$ cat src/rtl/debug_unit_uart_if.sv
// UART byte channel between the debug engine and the UART RX/TX pair.
// master: the debug engine (consumes RX, produces TX).
// slave: the UART side.
interface debug_unit_uart_if #(
   parameter int unsigned NB_DATA = 8
);
   logic               rx_done;
   logic [NB_DATA-1:0] rx_data;
   logic               tx_done;
   logic [NB_DATA-1:0] tx_data;
   logic               tx_start;

   modport master (
      input  rx_done, rx_data, tx_done,
      output tx_data, tx_start
   );

   modport slave (
      output rx_done, rx_data, tx_done,
      input  tx_data, tx_start
   );
endinterface

$ cat src/rtl/debug_unit_uart.sv
// UART command/response debug engine for the pipelined MIPS core.
// It loads program words into instruction memory and runs the pipeline in
// continuous or single-step mode, with an optional PC breakpoint.
// On every stop it streams a dump frame: latches, then registers, then data memory.
// Optional feature macro: DEBUG_CHECKSUM_EN appends an XOR checksum byte to each dump frame.
module debug_unit_uart #(
   parameter int unsigned NB_DATA      = 8,
   parameter int unsigned NB_WORD      = 32,
   parameter int unsigned NB_LATCHES   = 350,
   parameter int unsigned NB_REG_ADDR  = 5,
   parameter int unsigned NB_DMEM_ADDR = 5
) (
   input  logic                    i_clk,
   input  logic                    i_reset,
   debug_unit_uart_if.master       uart,
   input  logic [NB_LATCHES-1:0]   i_latches,
   input  logic [NB_WORD-1:0]      i_pc,
   input  logic                    i_end,
   input  logic [NB_WORD-1:0]      i_r_data_registers,
   input  logic [NB_WORD-1:0]      i_r_data_data_mem,
   output logic [NB_REG_ADDR-1:0]  o_r_addr_registers,
   output logic [NB_DMEM_ADDR-1:0] o_r_addr_data_mem,
   output logic                    o_reset_pipeline,
   output logic                    o_stop,
   output logic                    o_write_instruction_mem,
   output logic [NB_WORD-1:0]      o_instruction_mem_addr,
   output logic [NB_WORD-1:0]      o_instruction_mem_data
);

   localparam int unsigned K          = NB_WORD / NB_DATA;
   localparam int unsigned N_REGS     = 2 ** NB_REG_ADDR;
   localparam int unsigned N_DMEM     = 2 ** NB_DMEM_ADDR;
   localparam int unsigned N_LAT_B    = (NB_LATCHES + NB_DATA - 1) / NB_DATA;
   localparam int unsigned NB_LAT_PAD = N_LAT_B * NB_DATA;
   localparam int unsigned NB_SHIFT   = (NB_LAT_PAD > NB_WORD) ? NB_LAT_PAD : NB_WORD;
   localparam int unsigned N_MAXB     = (N_LAT_B > K) ? N_LAT_B : K;
   localparam int unsigned NB_BCNT    = $clog2(N_MAXB + 1);
   localparam int unsigned NB_WCNT    = $clog2(K + 1);
   localparam int unsigned NB_IDX     = (NB_REG_ADDR > NB_DMEM_ADDR) ? NB_REG_ADDR : NB_DMEM_ADDR;
   localparam int unsigned ADDR_STEP  = NB_WORD / 8;

   localparam logic [NB_DATA-1:0] OP_LOAD        = NB_DATA'(8'h00);
   localparam logic [NB_DATA-1:0] OP_START_CONT  = NB_DATA'(8'h01);
   localparam logic [NB_DATA-1:0] OP_START_DEBUG = NB_DATA'(8'h02);
   localparam logic [NB_DATA-1:0] OP_STEP        = NB_DATA'(8'h03);
   localparam logic [NB_DATA-1:0] OP_END_DEBUG   = NB_DATA'(8'h04);
   localparam logic [NB_DATA-1:0] OP_SET_BREAK   = NB_DATA'(8'h05);
   localparam logic [NB_DATA-1:0] OP_CLR_BREAK   = NB_DATA'(8'h06);
   localparam logic [NB_DATA-1:0] REPLY_ERR      = NB_DATA'(8'hEE);

   typedef enum logic [3:0] {
      IDLE, LOAD, RUN, DEBUG, STEP, BRK_LOAD, DUMP_SETUP, DUMP_TX, DUMP_WAIT
   } state_t;

   typedef enum logic [1:0] {SEC_LAT, SEC_REG, SEC_MEM, SEC_CHK} sec_t;

   state_t                  state_q, state_d;
   sec_t                    sec_q, sec_d;
   logic                    rst_pipe_q, rst_pipe_d;
   logic                    stop_q, stop_d;
   logic [NB_DATA-1:0]      tx_data_q, tx_data_d;
   logic                    tx_start_q, tx_start_d;
   logic                    wr_en_q, wr_en_d;
   logic [NB_WORD-1:0]      im_addr_q, im_addr_d;
   logic [NB_WORD-1:0]      im_data_q, im_data_d;
   logic [NB_WORD-1:0]      load_addr_q, load_addr_d;
   logic [NB_WORD-1:0]      word_q, word_d;
   logic [NB_WCNT-1:0]      wcnt_q, wcnt_d;
   logic [NB_WORD-1:0]      bp_q, bp_d;
   logic                    bp_valid_q, bp_valid_d;
   logic                    brk_ret_dbg_q, brk_ret_dbg_d;
   logic [NB_REG_ADDR-1:0]  rd_reg_q, rd_reg_d;
   logic [NB_DMEM_ADDR-1:0] rd_mem_q, rd_mem_d;
   logic [NB_IDX-1:0]       idx_q, idx_d;
   logic [NB_BCNT-1:0]      bcnt_q, bcnt_d;
   logic [NB_SHIFT-1:0]     shift_q, shift_d;
   logic                    load_pend_q, load_pend_d;
   logic                    exit_idle_q, exit_idle_d;
`ifdef DEBUG_CHECKSUM_EN
   logic [NB_DATA-1:0]      chk_q, chk_d;
`endif

   logic [NB_WORD-1:0]      new_word;
   logic                    last_byte;
   logic [NB_SHIFT-1:0]     cur;
   logic                    err;
   logic                    start_dump;
   logic                    finish;

   // incoming byte shifted into the word under assembly, MSB first
   assign new_word  = NB_WORD'({word_q, uart.rx_data});
   assign last_byte = (wcnt_q == NB_WCNT'(K - 1));

   // next-state and next-output logic
   always_comb begin
      state_d       = state_q;
      sec_d         = sec_q;
      tx_data_d     = tx_data_q;
      tx_start_d    = 1'b0;
      wr_en_d       = 1'b0;
      im_addr_d     = im_addr_q;
      im_data_d     = im_data_q;
      load_addr_d   = load_addr_q;
      word_d        = word_q;
      wcnt_d        = wcnt_q;
      bp_d          = bp_q;
      bp_valid_d    = bp_valid_q;
      brk_ret_dbg_d = brk_ret_dbg_q;
      rd_reg_d      = rd_reg_q;
      rd_mem_d      = rd_mem_q;
      idx_d         = idx_q;
      bcnt_d        = bcnt_q;
      shift_d       = shift_q;
      load_pend_d   = load_pend_q;
      exit_idle_d   = exit_idle_q;
`ifdef DEBUG_CHECKSUM_EN
      chk_d         = chk_q;
`endif
      cur           = shift_q;
      err           = 1'b0;
      start_dump    = 1'b0;
      finish        = 1'b0;

      unique case (state_q)
         IDLE: begin
            if (uart.rx_done) begin
               unique case (uart.rx_data)
                  OP_LOAD: begin
                     state_d     = LOAD;
                     load_addr_d = '0;
                     wcnt_d      = '0;
                  end
                  OP_START_CONT:  state_d = RUN;
                  OP_START_DEBUG: state_d = DEBUG;
                  OP_SET_BREAK: begin
                     state_d       = BRK_LOAD;
                     brk_ret_dbg_d = 1'b0;
                     wcnt_d        = '0;
                  end
                  OP_CLR_BREAK:   bp_valid_d = 1'b0;
                  default:        err = 1'b1;
               endcase
            end
         end
         LOAD: begin
            if (uart.rx_done) begin
               word_d = new_word;
               if (last_byte) begin
                  wcnt_d      = '0;
                  wr_en_d     = 1'b1;
                  im_addr_d   = load_addr_q;
                  im_data_d   = new_word;
                  load_addr_d = load_addr_q + NB_WORD'(ADDR_STEP);
                  if (&new_word) state_d = IDLE;
               end else begin
                  wcnt_d = wcnt_q + NB_WCNT'(1);
               end
            end
         end
         RUN: begin
            if (i_end || (bp_valid_q && (i_pc == bp_q))) begin
               start_dump  = 1'b1;
               exit_idle_d = 1'b1;
            end
         end
         DEBUG: begin
            if (uart.rx_done) begin
               unique case (uart.rx_data)
                  OP_STEP:      state_d = STEP;
                  OP_END_DEBUG: state_d = IDLE;
                  OP_SET_BREAK: begin
                     state_d       = BRK_LOAD;
                     brk_ret_dbg_d = 1'b1;
                     wcnt_d        = '0;
                  end
                  OP_CLR_BREAK: bp_valid_d = 1'b0;
                  default:      err = 1'b1;
               endcase
            end
         end
         STEP: begin
            start_dump  = 1'b1;
            exit_idle_d = i_end;
         end
         BRK_LOAD: begin
            if (uart.rx_done) begin
               word_d = new_word;
               if (last_byte) begin
                  wcnt_d     = '0;
                  bp_d       = new_word;
                  bp_valid_d = 1'b1;
                  state_d    = brk_ret_dbg_q ? DEBUG : IDLE;
               end else begin
                  wcnt_d = wcnt_q + NB_WCNT'(1);
               end
            end
         end
         DUMP_SETUP: begin
            state_d = DUMP_TX;
            unique case (sec_q)
               SEC_LAT: begin
                  shift_d     = NB_SHIFT'(i_latches) << (NB_SHIFT - NB_LAT_PAD);
                  bcnt_d      = NB_BCNT'(N_LAT_B);
                  load_pend_d = 1'b0;
               end
               SEC_REG: begin
                  rd_reg_d    = NB_REG_ADDR'(idx_q);
                  bcnt_d      = NB_BCNT'(K);
                  load_pend_d = 1'b1;
               end
               SEC_MEM: begin
                  rd_mem_d    = NB_DMEM_ADDR'(idx_q);
                  bcnt_d      = NB_BCNT'(K);
                  load_pend_d = 1'b1;
               end
               default: begin
`ifdef DEBUG_CHECKSUM_EN
                  shift_d = NB_SHIFT'(chk_q) << (NB_SHIFT - NB_DATA);
`endif
                  bcnt_d      = NB_BCNT'(1);
                  load_pend_d = 1'b0;
               end
            endcase
         end
         DUMP_TX: begin
            // read data arrives one cycle after the address was driven
            if (load_pend_q)
               cur = NB_SHIFT'((sec_q == SEC_REG) ? i_r_data_registers : i_r_data_data_mem)
                     << (NB_SHIFT - NB_WORD);
            shift_d     = cur;
            load_pend_d = 1'b0;
            tx_data_d   = cur[NB_SHIFT-1 -: NB_DATA];
            tx_start_d  = 1'b1;
`ifdef DEBUG_CHECKSUM_EN
            chk_d       = chk_q ^ cur[NB_SHIFT-1 -: NB_DATA];
`endif
            state_d     = DUMP_WAIT;
         end
         DUMP_WAIT: begin
            if (uart.tx_done) begin
               shift_d = shift_q << NB_DATA;
               if (bcnt_q == NB_BCNT'(1)) begin
                  state_d = DUMP_SETUP;
                  unique case (sec_q)
                     SEC_LAT: begin
                        sec_d = SEC_REG;
                        idx_d = '0;
                     end
                     SEC_REG: begin
                        if (idx_q == NB_IDX'(N_REGS - 1)) begin
                           sec_d = SEC_MEM;
                           idx_d = '0;
                        end else begin
                           idx_d = idx_q + NB_IDX'(1);
                        end
                     end
                     SEC_MEM: begin
                        if (idx_q == NB_IDX'(N_DMEM - 1)) begin
`ifdef DEBUG_CHECKSUM_EN
                           sec_d = SEC_CHK;
`else
                           finish = 1'b1;
`endif
                        end else begin
                           idx_d = idx_q + NB_IDX'(1);
                        end
                     end
                     default: finish = 1'b1;
                  endcase
               end else begin
                  bcnt_d  = bcnt_q - NB_BCNT'(1);
                  state_d = DUMP_TX;
               end
            end
         end
         default: state_d = IDLE;
      endcase

      if (finish) state_d = exit_idle_q ? IDLE : DEBUG;

      if (start_dump) begin
         state_d = DUMP_SETUP;
         sec_d   = SEC_LAT;
         idx_d   = '0;
`ifdef DEBUG_CHECKSUM_EN
         chk_d   = '0;
`endif
      end

      if (err) begin
         tx_data_d  = REPLY_ERR;
         tx_start_d = 1'b1;
      end

      rst_pipe_d = (state_d == IDLE) || ((state_d == BRK_LOAD) && !brk_ret_dbg_d);
      stop_d     = !((state_d == RUN) || (state_d == STEP));
   end

   // state and output registers
   always_ff @(posedge i_clk) begin
      if (i_reset) begin
         state_q       <= IDLE;
         sec_q         <= SEC_LAT;
         rst_pipe_q    <= 1'b1;
         stop_q        <= 1'b1;
         tx_data_q     <= '0;
         tx_start_q    <= 1'b0;
         wr_en_q       <= 1'b0;
         im_addr_q     <= '0;
         im_data_q     <= '0;
         load_addr_q   <= '0;
         word_q        <= '0;
         wcnt_q        <= '0;
         bp_q          <= '0;
         bp_valid_q    <= 1'b0;
         brk_ret_dbg_q <= 1'b0;
         rd_reg_q      <= '0;
         rd_mem_q      <= '0;
         idx_q         <= '0;
         bcnt_q        <= '0;
         shift_q       <= '0;
         load_pend_q   <= 1'b0;
         exit_idle_q   <= 1'b0;
`ifdef DEBUG_CHECKSUM_EN
         chk_q         <= '0;
`endif
      end else begin
         state_q       <= state_d;
         sec_q         <= sec_d;
         rst_pipe_q    <= rst_pipe_d;
         stop_q        <= stop_d;
         tx_data_q     <= tx_data_d;
         tx_start_q    <= tx_start_d;
         wr_en_q       <= wr_en_d;
         im_addr_q     <= im_addr_d;
         im_data_q     <= im_data_d;
         load_addr_q   <= load_addr_d;
         word_q        <= word_d;
         wcnt_q        <= wcnt_d;
         bp_q          <= bp_d;
         bp_valid_q    <= bp_valid_d;
         brk_ret_dbg_q <= brk_ret_dbg_d;
         rd_reg_q      <= rd_reg_d;
         rd_mem_q      <= rd_mem_d;
         idx_q         <= idx_d;
         bcnt_q        <= bcnt_d;
         shift_q       <= shift_d;
         load_pend_q   <= load_pend_d;
         exit_idle_q   <= exit_idle_d;
`ifdef DEBUG_CHECKSUM_EN
         chk_q         <= chk_d;
`endif
      end
   end

   assign uart.tx_data            = tx_data_q;
   assign uart.tx_start           = tx_start_q;
   assign o_reset_pipeline        = rst_pipe_q;
   assign o_stop                  = stop_q;
   assign o_write_instruction_mem = wr_en_q;
   assign o_instruction_mem_addr  = im_addr_q;
   assign o_instruction_mem_data  = im_data_q;
   assign o_r_addr_registers      = rd_reg_q;
   assign o_r_addr_data_mem       = rd_mem_q;

endmodule
$ cat src/flat_wrapper.sv
// flat-port wrapper written by rule: the top's interface ports become plain ports
module debug_unit_uart_flat 
#(
   parameter int unsigned NB_DATA      = 8,
   parameter int unsigned NB_WORD      = 32,
   parameter int unsigned NB_LATCHES   = 350,
   parameter int unsigned NB_REG_ADDR  = 5,
   parameter int unsigned NB_DMEM_ADDR = 5
)
  (i_clk, i_reset, i_latches, i_pc, i_end, i_r_data_registers, i_r_data_data_mem, o_r_addr_registers, o_r_addr_data_mem, o_reset_pipeline, o_stop, o_write_instruction_mem, o_instruction_mem_addr, o_instruction_mem_data, uart_rx_done, uart_rx_data, uart_tx_done, uart_tx_data, uart_tx_start);
  debug_unit_uart_if #(.NB_DATA(NB_DATA)) uart_i ();
  input  logic i_clk;
  input  logic i_reset;
  input  logic [NB_LATCHES-1:0] i_latches;
  input  logic [NB_WORD-1:0] i_pc;
  input  logic i_end;
  input  logic [NB_WORD-1:0] i_r_data_registers;
  input  logic [NB_WORD-1:0] i_r_data_data_mem;
  output logic [NB_REG_ADDR-1:0] o_r_addr_registers;
  output logic [NB_DMEM_ADDR-1:0] o_r_addr_data_mem;
  output logic o_reset_pipeline;
  output logic o_stop;
  output logic o_write_instruction_mem;
  output logic [NB_WORD-1:0] o_instruction_mem_addr;
  output logic [NB_WORD-1:0] o_instruction_mem_data;
  input wire logic [$bits(uart_i.rx_done)-1:0] uart_rx_done;
  input wire logic [$bits(uart_i.rx_data)-1:0] uart_rx_data;
  input wire logic [$bits(uart_i.tx_done)-1:0] uart_tx_done;
  output wire logic [$bits(uart_i.tx_data)-1:0] uart_tx_data;
  output wire logic [$bits(uart_i.tx_start)-1:0] uart_tx_start;
  assign uart_i.rx_done = uart_rx_done;
  assign uart_i.rx_data = uart_rx_data;
  assign uart_i.tx_done = uart_tx_done;
  assign uart_tx_data = uart_i.tx_data;
  assign uart_tx_start = uart_i.tx_start;
  debug_unit_uart #(.NB_DATA(NB_DATA), .NB_WORD(NB_WORD), .NB_LATCHES(NB_LATCHES), .NB_REG_ADDR(NB_REG_ADDR), .NB_DMEM_ADDR(NB_DMEM_ADDR)) u_core (.i_clk(i_clk), .i_reset(i_reset), .uart(uart_i), .i_latches(i_latches), .i_pc(i_pc), .i_end(i_end), .i_r_data_registers(i_r_data_registers), .i_r_data_data_mem(i_r_data_data_mem), .o_r_addr_registers(o_r_addr_registers), .o_r_addr_data_mem(o_r_addr_data_mem), .o_reset_pipeline(o_reset_pipeline), .o_stop(o_stop), .o_write_instruction_mem(o_write_instruction_mem), .o_instruction_mem_addr(o_instruction_mem_addr), .o_instruction_mem_data(o_instruction_mem_data));
endmodule
$ cat config.mk
export PLATFORM = asap7
export DESIGN_NAME = debug_unit_uart_flat
export DESIGN_NICKNAME = d
export VERILOG_FILES = /design/src/rtl/debug_unit_uart_if.sv /design/src/rtl/debug_unit_uart.sv /design/src/flat_wrapper.sv
export SDC_FILE = /design/constraint.sdc
export NUM_CORES = 1
export LEC_CHECK = 0
export ABC_AREA = 1
export BUFFER_PORTS_ARGS = -buffer_cell BUFx2_ASAP7_75t_R
export CAP_MARGIN = 20
export CORE_ASPECT_RATIO = 0.5
export CORE_MARGIN = 1.5
export CORE_UTILIZATION = 35
export CORNER = BC
export CTS_CLUSTER_SIZE = 25
export DETAILED_ROUTE_END_ITERATION = 8
export SLEW_MARGIN = 20
export SYNTH_ARGS = -nofsm -noshare
export SYNTH_HDL_FRONTEND = slang
export SYNTH_SLANG_ARGS = --single-unit
$ cat constraint.sdc
# times in ps, capacitances in fF
create_clock -name i_clk -period 695 [get_ports i_clk]
set_input_delay 69.5 -clock i_clk [delete_from_list [all_inputs] [get_ports i_clk]]
set_output_delay 69.5 -clock i_clk [all_outputs]
set_load 3 [all_outputs]
### After elaboration in Yosys (flattened, before gate mapping)

Cells that the tools add are included.
Widths: inputs -> output; s select.

| word-level totals | value |
|---|---|
| register bits after elaboration | 550 |
| input port bits | 459 |
| output and inout port bits | 86 |

| cells by class | value |
|---|---|
| add/sub/neg operators | 4 |
| eq/ne operators | 42 |
| mux-type cells | 73 |
| bitwise operators | 2 |
| reduce and logical (&&, ||, !) cells | 47 |

Operators by type and width:

| kind | count |
|---|---|
| $mux 352 | 3 |
| $pmux 352 s3 | 1 |
| $mux 32 | 5 |
| $pmux 32 s2 | 1 |
| $mux 4 | 10 |
| $add 32x3->32 const B | 1 |
| $eq 32x32->1 | 1 |
| $pmux 4 s8 | 1 |
| $reduce_and 32->1 | 1 |
| $eq 4x3->1 const B | 6 |
| $eq 8x3->1 const B | 3 |
| $pmux 6 s2 | 2 |
| $mux 1 | 23 |
| $ne 2x1->1 const B | 10 |
| $reduce_and 5->1 | 4 |
| $mux 3 | 6 |
| $ne 2x2->1 const B | 9 |
| $eq 8x2->1 const B | 2 |
| $mux 8 | 2 |
| $pmux 4 s4 | 1 |
| $reduce_or 2->1 | 8 |
| $pmux 5 s3 | 1 |
| $pmux 1 s2 | 7 |
| $reduce_bool 2->1 | 7 |
| other kinds (33) | 53 |

### Depth between registers and ports, before layout

Gate-level depths: netlist of run 1.

| depth | value |
|---|---|
| depth in word-level cells | 11 |
| gate-level depth with buffers | 13 |
| depth with buffers taken out | 12 |

### Worst setup path before layout of run 1

Ideal clock, no wire load.

| timing path | value |
|---|---|
| path type | input-to-reg |
| start | in uart_rx_data[0] |
| end | reg u_core.load_addr_q[19] |
| arrival time | 257.4 ps |
| data required time | 679.9 ps |
| path slack | 422.5 ps |
| cell stages on the path | 12 |
| path buffers | 3 |
| cell sequence | BUFx2 -> NOR2x1 -> AND2x2 -> AO21x1 -> INVx1 -> NOR2x1 -> AO21x1 -> BUFx3 -> INVx2 -> BUFx3 -> OAI21x1 -> AOI21x1 |

| on the way | value |
|---|---|
| cells in the longest elaborated chain, start to end | 3 |

RTL lines:

| element | line | text |
|---|---|---|
| from (decl) | flat_wrapper.sv:27 | `input wire logic [$bits(uart_i.rx_data)-1:0] uart_rx_data;` |
| $logic_not 8->1 | debug_unit_uart.sv:127 | `unique case (uart.rx_data)` |
| $ne 2x1->1 (no line) | n/a |  |
| $reduce_and 5->1 (no line) | n/a |  |
| to (signal assigned) | debug_unit_uart.sv:337 | `load_addr_q <= load_addr_d;` |
| to (decl) | debug_unit_uart.sv:66 | `logic [NB_WORD-1:0] load_addr_q, load_addr_d;` |

No other way between the ends.
A chain may end at the register's enable or synchronous reset.

### Worst setup path in the final report of run 1

| timing path | value |
|---|---|
| start | reg u_core.sec_q[0] |
| end | reg u_core.shift_q[156] |

| on the way | value |
|---|---|
| cells in the longest elaborated chain, start to end | 3 |

RTL lines:

| element | line | text |
|---|---|---|
| from (decl) | debug_unit_uart.sv:58 | `sec_t sec_q, sec_d;` |
| from (signal assigned) | debug_unit_uart.sv:303 | `sec_q <= SEC_LAT;` |
| from (signal assigned) | debug_unit_uart.sv:329 | `sec_q <= sec_d;` |
| $logic_not 2->1 | debug_unit_uart.sv:200 | `unique case (sec_q)` |
| $ne 2x1->1 (no line) | n/a |  |
| $reduce_and 4->1 (no line) | n/a |  |
| to (signal assigned) | debug_unit_uart.sv:347 | `shift_q <= shift_d;` |
| to (decl) | debug_unit_uart.sv:76 | `logic [NB_SHIFT-1:0] shift_q, shift_d;` |

No other way between the ends.

==> results.sh, run 1 <==
export IMPL_status="complete, no violations"
export IMPL_ir_drop_v=0.00298
export IMPL_setup_violations=0
export IMPL_min_period_over_period_pct=72.8
export IMPL_final_cells=3756
export IMPL_p_switching_uw=1090
export IMPL_yosys_area_share_simple_pct=8.96
export IMPL_whs_path_depth=3
export IMPL_htreeDepth=1
export IMPL_clkSinkCount=546
export IMPL_synth_area_per_cell_um2=0.125
export IMPL_placedCellCount=3700
export IMPL_syn_inst=3196
export IMPL_max_slew_margin_pct=31.1
export IMPL_pwr_share_clk_pct=27.6
export IMPL_final_nets=3983
export IMPL_r2r_setup_slack_ps=189
export IMPL_cts_root_buf="BUFx16f"
export IMPL_p_seq_share_pct=42.6
export IMPL_fin_ws_ps=189
export IMPL_dr_total_vias=30633
export IMPL_switching_share_pct=29.8
export IMPL_die_h_um=26.8
export IMPL_grt_start_max_net_pins=211
export IMPL_rr_startpoint="u_core.sec_q[0]$_SDFFE_PP0P_"
export IMPL_rows=87
export IMPL_post_cts_resized=0
export IMPL_synth_async_sr_flop_share_pct=0
export IMPL_finalHoldViolations=0
export IMPL_initial_core_util_pct=35.6
export IMPL_wl_m3_um=5370
export IMPL_synth_seq_area_share_pct=40.0
export IMPL_wl_m4_um=555
export IMPL_yosys_cell_count_top_type="OA21x2"
export IMPL_gp_congestion=0.566
export IMPL_cts_tree="done"
export IMPL_top_usage_layer="M2"
export IMPL_yosysWarningCount=1
export IMPL_grt_usage_pct=9.23
export IMPL_drive_gt1_share_pct=42.0
export IMPL_routed_via_density=8.16
export IMPL_reg2reg_depth=9
export IMPL_area_delta_synth_final_pct=11.3
export IMPL_clock_fmax_mhz=1980
export IMPL_cts_setup_buffers=0
export IMPL_drt_wl_total_um=11000
export IMPL_min_to="u_core.shift_q[70]$_SDFFE_PP0P_"
export IMPL_synth_area_leaders="DFFHQNx1 (40%), OA21x2 (18%), AO32x1 (9.2%), INVx1 (5.6%), BUFx2 (4.6%)"
export IMPL_drt_m2_wl_um=3880
export IMPL_grt_pass1_vias=28199
export IMPL_drtIter0Drc=872
export IMPL_hp_start="i_latches[70]"
export IMPL_clk_latency_ps=76
export IMPL_critPathMaxStageDelay_ps=87
export IMPL_crit_arrival_ps=570
export IMPL_post_place_ws_ps=202
export IMPL_p_comb_share_pct=29.8
export IMPL_synth_commonest_cells="OA21x2 (720), DFFHQNx1 (546), INVx1 (513), AO32x1 (315), BUFx2 (250)"
export IMPL_p_int_uw=2570
export IMPL_post_drt_wl_per_cell_um=2.93
export IMPL_antenna_cells=0
export IMPL_ys_ff_latch=546
export IMPL_power_density_nw_per_um2=8270
export IMPL_path_max_fanout=86
export IMPL_drv_cap=0
export IMPL_clockBufferDepth=3
export IMPL_synth_xor_area_share_pct=1.29
export IMPL_power_leakage_uw=0.286
export IMPL_grt_pass1_wl_um=16200
export IMPL_rsz0062_at_grt="false"
export IMPL_drt_pass1_iterations=4
export IMPL_cts_buffers=27
export IMPL_slew_viol_final=0
export IMPL_synth_compound_area_share_pct=38.6
export IMPL_path_clk_slew_ps=18
export IMPL_dp_hpwl_um=7660
export IMPL_synth_comb_area_leader="compound AO/OA/AOI/OAI gates"
export IMPL_grt_ovfl_total=0
export IMPL_fin_skew_ps=12.9
export IMPL_worstMarginPinSlew_ps=220
export IMPL_utilization_pct=39.6
export IMPL_yosysTopAreaCellShare_pct=40.0
export IMPL_ys_flop_type="DFFHQNx1"
export IMPL_worstPathRequired_ps=759
export IMPL_start_kind="register"
export IMPL_setup_worst_path_end_class="register"
export IMPL_drc=0
export IMPL_use_m3_pct=18.8
export IMPL_syn_area_um2=398
export IMPL_design_die_area_um2=1360
export IMPL_path_common_cell="OA21x2"
export IMPL_synth_area_leader_cell="DFFHQNx1"
export IMPL_worstHoldPathType="in -> reg"
export IMPL_ant_nets=0
export IMPL_design_core_area_um2=1120
export IMPL_cp_slowest_cell="INVx1"
export IMPL_regToRegEndpoint="u_core.shift_q[156]$_SDFFE_PP0P_"
export IMPL_grt_util_m2_pct=18.9
export IMPL_gr_usage_m4_pct=1.55
export IMPL_ys_types=36
export IMPL_pin_count=545
export IMPL_criticalPathCategory="reg -> reg"
export IMPL_critical_path_cell_chain="INVx1, OA21x2, AOI21x1, NAND2x2, INVx6, BUFx16f, BUFx6f, OA21x2, OA21x2"
export IMPL_die_x_um=50.7
export IMPL_numPortBuffers=542
export IMPL_synth_fa_ha_area_share_pct=0
export IMPL_tns_ps=0
export IMPL_layout_min_cycle_time_ps=506
==> layer usage <==
layer	part of all wire [%]	vias up
M7	0	-
M6	0	0
M5	11	0
M4	5.0	596
M3	49	1523
M2	35	16737
M1	-	11777
==> how the worst max path moves through the flow <==
| stage | from | end | slack [ps] | cells past startpoint |
|---|---|---|---|---|
| floorplan | uart_rx_data[0] | u_core.load_addr_q[19]$_SDFFE_PP0P_ | 423 | 12 |
| global placement | u_core.sec_q[0]$_SDFFE_PP0P_ | u_core.shift_q[165]$_SDFFE_PP0P_ | 203 | 8 |
| detailed placement | u_core.sec_q[0]$_SDFFE_PP0P_ | u_core.shift_q[164]$_SDFFE_PP0P_ | 202 | 8 |
| CTS | u_core.sec_q[0]$_SDFFE_PP0P_ | u_core.shift_q[156]$_SDFFE_PP0P_ | 192 | 8 |
| global route | u_core.sec_q[0]$_SDFFE_PP0P_ | u_core.shift_q[166]$_SDFFE_PP0P_ | 170 | 9 |
| finish | u_core.sec_q[0]$_SDFFE_PP0P_ | u_core.shift_q[156]$_SDFFE_PP0P_ | 189 | 9 |
==> layout make-up <==
type	instances	area [um^2]
clock buffer	41	13.5
clock inverter	2	0.539
fill	5562	676
inverter	517	22.8
multi-input combinational	1846	195
sequential	546	159
tap	218	6.36
tie	2	0.0875
timing repair buffer	584	45.7
==> kinds of logic after synthesis <==
family	after synthesis
AO/OA/AOI/OAI	1430
XOR/XNOR	32
buffers and inverters	803
flip-flops	546
other	1
AND/OR/NAND/NOR	384
==> per-stage QoR <==
stage	hold WS (ps)	power, uW	cell area, um^2
2_1_floorplan	35.1	2560	398
3_3_place_gp	36.0	2680	426
3_5_place_dp	36.2	2680	426
4_1_cts	2.84	3660	441
5_1_grt	13.0	3760	443
6_report	19.7	3660	443
==> critical path: cells and delay by family (launching register included) <==
kind / cells / cell delay (ps)
flops: 1 / 48
buf+inv: 4 / 219
compound gates: 4 / 96
simple gates: 1 / 71
==> sequential cells by signal, summed over array words and instances, names as in the netlist <==
| name | cells |
|---|---|
| u_core.bp_valid_q | 1 |
| u_core.state_q | 4 |
| u_core.uart.tx_data | 8 |
| u_core.o_instruction_mem_addr | 30 |
| u_core.sec_q | 2 |
| u_core.uart.tx_start | 1 |
| u_core.idx_q | 5 |
| u_core.o_r_addr_data_mem | 5 |
| u_core.o_write_instruction_mem | 1 |
| u_core.o_stop | 1 |
| u_core.exit_idle_q | 1 |
| u_core.brk_ret_dbg_q | 1 |
| u_core.o_instruction_mem_data | 32 |
| u_core.shift_q | 352 |
| u_core.load_addr_q | 30 |
| u_core.bcnt_q | 6 |
| u_core.wcnt_q | 3 |
| u_core.load_pend_q | 1 |
| u_core.bp_q | 32 |
| u_core.o_r_addr_registers | 5 |
| u_core.o_reset_pipeline | 1 |
| u_core.word_q | 24 |
==> power by group through the flow <==
stage / Clock, uW / Combinational, uW / Sequential (uW)
after detailed placement: 0 / 1080 / 1600
after global routing: 1050 / 1140 / 1560
after CTS: 1020 / 1080 / 1560
after floorplan: 0 / 967 / 1590
final: 1010 / 1090 / 1560
after global placement: 0 / 1070 / 1600
==> placed cells by master (no fill, tap or decap), types with 10 or more instances in the layout <==
cell      instances
AO32x1          315
AOI21x1         114
AO21x1          154
BUFx3            16
BUFx24           25
NAND2x1         126
DFFHQNx1        546
OA21x2          720
OA211x2          53
BUFx6f           12
INVx1           510
AO221x1          22
XOR2x2           25
NAND3x1          14
NOR2x1          108
OAI21x1          26
BUFx2           554
AND3x1           64
AND2x2           32
OR4x1            10
BUFx16f          11
==> what timing repair did <==
item / 4_1_cts / 5_1_grt
hold buffers: 6 / 0
endpoints found under the setup margin: 0 / 0
hold endpoints to repair: 6 / 0
Power figures use the tool's default switching activity.
==> run 2: changes to the inputs <==
--- a/config.mk
+++ b/config.mk
@@ -5,7 +5,7 @@
 export SDC_FILE = /design/constraint.sdc
 export NUM_CORES = 1
 export LEC_CHECK = 0
-export ABC_AREA = 1
+export ABC_AREA = 0
 export BUFFER_PORTS_ARGS = -buffer_cell BUFx2_ASAP7_75t_R
 export CAP_MARGIN = 20
 export CORE_ASPECT_RATIO = 0.5
==> constraint.sdc (replaced) <==
# times in ps, capacitances in fF
create_clock -name i_clk -period 518 [get_ports i_clk]
set_input_delay 51.8 -clock i_clk [delete_from_list [all_inputs] [get_ports i_clk]]
set_output_delay 51.8 -clock i_clk [all_outputs]
set_load 3 [all_outputs]
==> run 2 against run 1 <==
  * Cell area up 2.1%
  * Clock skew fell by 1.7 ps
  * Routed wire length hardly changed
  * Critical path depth decreased by 1
  * Worst hold slack got worse by 9.9 ps
  * Critical endpoint is now u_core.shift_q[196]$_SDFFE_PP0P_
  * Largest power group unchanged
==> results.sh, run 2 <==
export IMPL_status="complete, no violations"
export IMPL_drtIter0Drc=1030
export IMPL_criticalPathCategory="reg -> reg"
export IMPL_layout_commonest_cell="BUFx2"
export IMPL_clockBufferDepth=3
export IMPL_synth_seq_area_share_pct=39.1
export IMPL_ys_types=35
export IMPL_p_seq_share_pct=48.1
export IMPL_yosys_cell_count_top_type="DFFHQNx1"
export IMPL_top_register="u_core.shift_q"
export IMPL_synth_area_leaders="DFFHQNx1 (39%), OA211x2 (14%), AOI211x1 (13%), OR3x1 (7.4%), BUFx2 (5.5%)"
export IMPL_clkSinkCount=546
export IMPL_yosysTopAreaCellShare_pct=39.1
export IMPL_hp_start="i_latches[1]"
export IMPL_yosys_area_share_simple_pct=16.3
export IMPL_ys_flop_type="DFFHQNx1"
export IMPL_clock_fmax_mhz=2170
export IMPL_dr_total_vias=30364
export IMPL_ys_ff_latch=546
export IMPL_area_delta_synth_final_pct=11.0
export IMPL_final_cell_mix="BUFx2 (559), DFFHQNx1 (546), OA211x2 (489), INVx1 (481), OR3x1 (347)"
export IMPL_final_nets=3876
export IMPL_r2r_setup_slack_ps=57
export IMPL_whs_path_depth=3
export IMPL_grt_usage_pct=9.08
export IMPL_setup_worst_path_end_class="register"
export IMPL_syn_area_um2=408
export IMPL_utilization_pct=39.5
export IMPL_finalHoldViolations=0
export IMPL_worstPathRequired_ps=571
export IMPL_cts_buffers=27
export IMPL_p_int_uw=3060
export IMPL_design_area_um2=452
export IMPL_start_kind="register"
export IMPL_synth_area_per_cell_um2=0.132
export IMPL_rows=88
export IMPL_largest_reg_flops=352
export IMPL_worstMarginPinSlew_ps=284
export IMPL_post_drt_wl_per_cell_um=3.01
export IMPL_drc=0
export IMPL_min_period_over_period_pct=89.0
export IMPL_rr_startpoint="u_core.state_q[1]$_SDFF_PP0_"
export IMPL_whs_ps=9.79
export IMPL_drt_wl_total_um=11000
export IMPL_synth_fa_ha_area_share_pct=0
export IMPL_setup_violations=0
export IMPL_yosysWarningCount=1
export IMPL_reg2reg_depth=8
export IMPL_synth_commonest_cells="DFFHQNx1 (546), OA211x2 (489), INVx1 (482), OR3x1 (347), AOI211x1 (314)"
export IMPL_drt_pass1_iterations=4
export IMPL_grt_start_max_net_pins=176
export IMPL_ir_drop_v=0.00429
export IMPL_pwr_share_clk_pct=32.6
export IMPL_worstHoldPathType="in -> reg"
export IMPL_synth_compound_area_share_pct=32.4
export IMPL_p_comb_share_pct=19.3
export IMPL_layout_min_cycle_time_ps=461
export IMPL_grt_ovfl_total=0
export IMPL_path_max_fanout=122
export IMPL_power_leakage_uw=0.286
export IMPL_cp_startpoint="u_core.state_q[1]$_SDFF_PP0_"
export IMPL_die_h_um=27.1
export IMPL_drv_cap=0
export IMPL_cts_setup_buffers=0
export IMPL_fin_skew_ps=11.2
export IMPL_gp_congestion=0.603
export IMPL_design_core_area_um2=1150
export IMPL_max_slew_margin_pct=11.3
export IMPL_p_switching_uw=1110
export IMPL_grt_pass1_vias=28657
export IMPL_grt_pass1_wl_um=16200
export IMPL_total_power_uw=4170
export IMPL_path_clk_slew_ps=16
export IMPL_cts_root_buf="BUFx16f"
export IMPL_design_die_area_um2=1390
export IMPL_drive_gt1_share_pct=37.8
export IMPL_initial_core_util_pct=35.6
export IMPL_antenna_cells=0
export IMPL_htreeDepth=1
export IMPL_syn_inst=3096
export IMPL_synth_xor_area_share_pct=1.53
export IMPL_tns_ps=0
export IMPL_placed_cell_area_um2=436
export IMPL_slew_viol_final=0
export IMPL_rsz0062_at_grt="false"
export IMPL_crit_arrival_ps=514
export IMPL_routed_via_density=8.31
export IMPL_power_density_nw_per_um2=9220
export IMPL_synth_comb_area_leader="compound AO/OA/AOI/OAI gates"
export IMPL_die_x_um=51.3
export IMPL_switching_share_pct=26.5
export IMPL_dp_hpwl_um=7690
export IMPL_regToRegEndpoint="u_core.shift_q[196]$_SDFFE_PP0P_"
export IMPL_numPortBuffers=542
export IMPL_ant_nets=0
export IMPL_cts_tree="done"
export IMPL_clk_latency_ps=74
export IMPL_synth_area_leader_cell="DFFHQNx1"
export IMPL_min_to="u_core.shift_q[1]$_SDFFE_PP0P_"
export IMPL_synth_async_sr_flop_share_pct=0
export IMPL_pin_count=545
==> run 2: changes by cell type after synthesis, moves of 55 or more <==
cell,before,now
OA21x2,720,29
BUFx2,250,305
AOI21x1,114,6
AO32x1,315,2
OR3x1,2,347
NOR2x1,110,27
OA211x2,53,489
AO21x1,154,79
AOI211x1,5,314
==> run 2: through the flow <==
stage / setup slack [ps] / cells
3_3_place_gp: 122 / 3591
6_report: 56.8 / 3653
3_5_place_dp: 112 / 3591
4_1_cts: 99.0 / 3650
2_1_floorplan: 224 / 3097
5_1_grt: 60.0 / 3653
==> run 2: kinds of logic (layout without fill, tap and decap cells) <==
family          after synthesis  in the layout
simple gates                742            742
flops                       546            546
buf+inv                     790           1125
xor+xnor                     39             39
other cells                   1              2
compound gates              978            978
==> run 2: worst max path at each step <==
stage                     slack [ps]                                  end
after global placement           122     u_core.shift_q[181]$_SDFFE_PP0P_
after global routing              60     u_core.shift_q[188]$_SDFFE_PP0P_
final                             57     u_core.shift_q[196]$_SDFFE_PP0P_
after detailed placement         112      u_core.shift_q[52]$_SDFFE_PP0P_
after CTS                         99     u_core.shift_q[189]$_SDFFE_PP0P_
after floorplan                  224  u_core.load_addr_q[20]$_SDFFE_PP0P_
==> run 2: repair_timing <==
item	CTS	global route
gates resized for setup	0	0
endpoints found under the setup margin	0	0
hold buffers	15	0
hold endpoints to repair	21	0
==> run 2: metal layers <==
metal	global-route usage (%)	vias up	wire, um
M1	-	11603	-
M2	19.0	16734	3980
M3	19.4	1470	5580
M4	1.60	553	565
M5	4.14	2	888
M6	0	2	0
M7	0	-	0
==> run 2: power by group through the flow <==
stage / clock, uW / sequential (uW) / combinational [uW]
floorplan: 0 / 2030 / 651
global placement: 0 / 2060 / 792
detailed placement: 0 / 2060 / 795
CTS: 1370 / 2010 / 802
global route: 1410 / 2010 / 841
finish: 1360 / 2000 / 806
==> run 2: critical path, stage by stage, from the launching register on <==
cell and delay (ps):
DFFHQNx1 65, INVx1 42, OR4x2 50, OA21x2 49, AOI21x1 22, BUFx6f 23
BUFx16f 24, OA211x2 70, AOI211x1 12
==> run 2: cell type report <==
class | instances | area [um^2]
tap | 221 | 6.44
inverter | 482 | 21.1
timing repair buffer | 599 | 46.3
sequential | 546 | 159
clock inverter | 5 | 0.991
clock buffer | 39 | 13.4
fill | 5505 | 693
multi-input combinational | 1759 | 205
tie | 2 | 0.0875
==> run 3: changes to the inputs <==
--- a/config.mk
+++ b/config.mk
@@ -14,7 +14,7 @@
 export CORNER = BC
 export CTS_CLUSTER_SIZE = 25
 export DETAILED_ROUTE_END_ITERATION = 8
-export SLEW_MARGIN = 20
+export SLEW_MARGIN = 25
 export SYNTH_ARGS = -nofsm -noshare
 export SYNTH_HDL_FRONTEND = slang
 export SYNTH_SLANG_ARGS = --single-unit
==> constraint.sdc (replaced) <==
# times in ps, capacitances in fF
create_clock -name i_clk -period 420 [get_ports i_clk]
set_input_delay 42 -clock i_clk [delete_from_list [all_inputs] [get_ports i_clk]]
set_output_delay 42 -clock i_clk [all_outputs]
set_load 3 [all_outputs]
==> run 3 against run 2 <==
  * Register-to-register slack got worse by 32 ps
  * Clock skew rose by 3.0 ps
  * Critical path depth fell by 1
  * First-iteration DRC count fell by 8.8%
  * Routed wire length rose by 1.1%
  * Sequential share of layout area fell by 0.94 points
  * Count of clock-buffer cells in the layout rose by 1
  * Worst setup slack got worse by 32 ps
  * Clock power rose by 24%
  * Cell area rose by 2.7%
  * Die area did not move
==> results.sh, run 3 (synthesis gave the netlist of run 2 again) <==
export IMPL_switching_share_pct=26.2
export IMPL_layout_commonest_cell="BUFx2"
export IMPL_final_cell_mix="BUFx2 (710), DFFHQNx1 (546), OA211x2 (489), INVx1 (481), OR3x1 (347)"
export IMPL_design_core_area_um2=1150
export IMPL_power_leakage_uw=0.295
export IMPL_clkSinkCount=546
export IMPL_tns_ps=0
export IMPL_layout_min_cycle_time_ps=396
export IMPL_grt_ovfl_total=0
export IMPL_ir_drop_v=0.00493
export IMPL_initial_core_util_pct=35.6
export IMPL_routed_via_density=8.15
export IMPL_worstMarginPinSlew_ps=252
export IMPL_whs_path_depth=3
export IMPL_r2r_setup_slack_ps=24
export IMPL_setup_violations=0
export IMPL_max_slew_margin_pct=21.3
export IMPL_crit_cells=7
export IMPL_critPathTopFamily="compound AO/OA/AOI/OAI gates"
export IMPL_placedCellCount=3607
export IMPL_whs_ps=6.06
export IMPL_cts_setup_buffers=0
export IMPL_worstHoldPathType="in -> reg"
export IMPL_start_kind="register"
export IMPL_reg2reg_depth=7
export IMPL_critPathMaxStageDelay_ps=64
export IMPL_wl_m4_um=630
export IMPL_numPortBuffers=542
export IMPL_p_switching_uw=1360
export IMPL_cts_root_buf="BUFx16f"
export IMPL_clock_fmax_mhz=2530
export IMPL_ant_nets=0
export IMPL_grt_pass1_vias=29382
export IMPL_fin_skew_ps=14.2
export IMPL_area_delta_synth_final_pct=14.0
export IMPL_top_register="u_core.shift_q"
export IMPL_min_period_over_period_pct=94.2
export IMPL_multi_input_area_um2=205
export IMPL_rows=88
export IMPL_dr_total_vias=31132
export IMPL_rsz0062_at_grt="false"
export IMPL_regArea_um2=159
export IMPL_drive_gt1_share_pct=40.7
export IMPL_p_comb_share_pct=19.7
export IMPL_antenna_cells=0
export IMPL_die_x_um=51.3
export IMPL_p_int_uw=3830
export IMPL_slew_viol_final=0
export IMPL_drt_m2_wl_um=3930
export IMPL_cp_num_buf_inv=2
export IMPL_drt_pass1_iterations=4
export IMPL_clockBufferDepth=3
export IMPL_drv_cap=0
export IMPL_crit_arrival_ps=446
export IMPL_fill_cells=5443
export IMPL_power_density_nw_per_um2=11200
export IMPL_pin_count=545
export IMPL_gp_congestion=0.588
export IMPL_grt_pass1_wl_um=16400
export IMPL_die_h_um=27.1
export IMPL_post_cts_resized=0
export IMPL_pwr_share_clk_pct=32.6
export IMPL_critical_path_cell_chain="INVx1, OR4x2, OA21x2, AOI21x1, BUFx6f, OA211x2, AOI211x1"
export IMPL_worstPathRequired_ps=471
export IMPL_post_drt_wl_per_cell_um=2.92
export IMPL_drt_wl_total_um=11100
export IMPL_cts_tree="done"
export IMPL_largest_reg_flops=352
export IMPL_status="complete, no violations"
export IMPL_path_max_fanout=98
export IMPL_wl_m3_um=5750
export IMPL_setup_worst_path_end_class="register"
export IMPL_cp_slowest_cell="DFFHQNx1"
export IMPL_drtIter0Drc=939
export IMPL_cts_buffers=27
export IMPL_cts_hold_buffers=165
export IMPL_p_seq_share_pct=47.7
export IMPL_grt_usage_pct=9.18
export IMPL_criticalPathCategory="reg -> reg"
export IMPL_design_die_area_um2=1390
export IMPL_path_clk_slew_ps=14
export IMPL_final_cells=3819
export IMPL_htreeDepth=1
export IMPL_finalHoldViolations=0
export IMPL_grt_start_max_net_pins=115
export IMPL_drc=0
export IMPL_dp_hpwl_um=7840
export IMPL_clk_latency_ps=76
export IMPL_final_nets=4042
## run 3: cell types whose count changed in the layout (fill, tap and decap cells not counted), sizes merged
cell | before | now
BUF | 638 | 805
CKINVDC | 2 | 1
## run 3: final cells by class
| cell class | instances | area share (%) |
|---|---|---|
| clock buffers | 40 | 2.99 |
| clock inverters | 4 | 0.122 |
| inverters | 482 | 4.54 |
| multi-input cells | 1759 | 44.1 |
| flip-flops and latches | 546 | 34.3 |
| well taps | 221 | 1.39 |
| tie cells | 2 | 0.0188 |
| repair buffers | 765 | 12.6 |
## run 3: power by group through the flow
stage	clock [uW]	sequential (uW)	combinational, uW
after floorplan	0	2510	803
after global placement	0	2550	975
after detailed placement	0	2540	979
after CTS	1710	2480	1020
after global routing	1760	2480	1070
final	1690	2470	1020
## run 3: metal layers
layer / global-route usage [%] / part of all wire, % / up-vias
M5: 3.77 / 7.3 / 4
M1: - / - / 11935
M3: 20.1 / 52 / 1593
M2: 18.9 / 35 / 17052
M4: 1.62 / 5.7 / 546
M7: 0 / 0 / -
M6: 0 / 0 / 2
## run 3: final timing paths
kind / start / to
worst max register to register: u_core.state_q[1]$_SDFF_PP0_ / u_core.shift_q[219]$_SDFFE_PP0P_
worst max-delay path: u_core.state_q[1]$_SDFF_PP0_ / u_core.shift_q[219]$_SDFFE_PP0P_
worst min register to register: u_core.shift_q[252]$_SDFFE_PP0P_ / u_core.shift_q[252]$_SDFFE_PP0P_
worst min-delay path: uart_rx_data[7] / u_core.bp_q[7]$_SDFFE_PP0P_
## run 3: tightest hold or removal path, cell delays in order
cell and delay (ps):
BUFx2 11, BUFx2 18, OA211x2 23
## run 3: through the flow
stage,util (%),cell area [um^2],power (uW),setup WS [ps]
finish,40.6,465,5190,24.4
global route,40.6,465,5310,22.3
CTS,40.5,464,5210,60.9
detailed placement,38.2,437,3520,69.2
global placement,38.2,437,3520,74.5
floorplan,-,408,3310,136
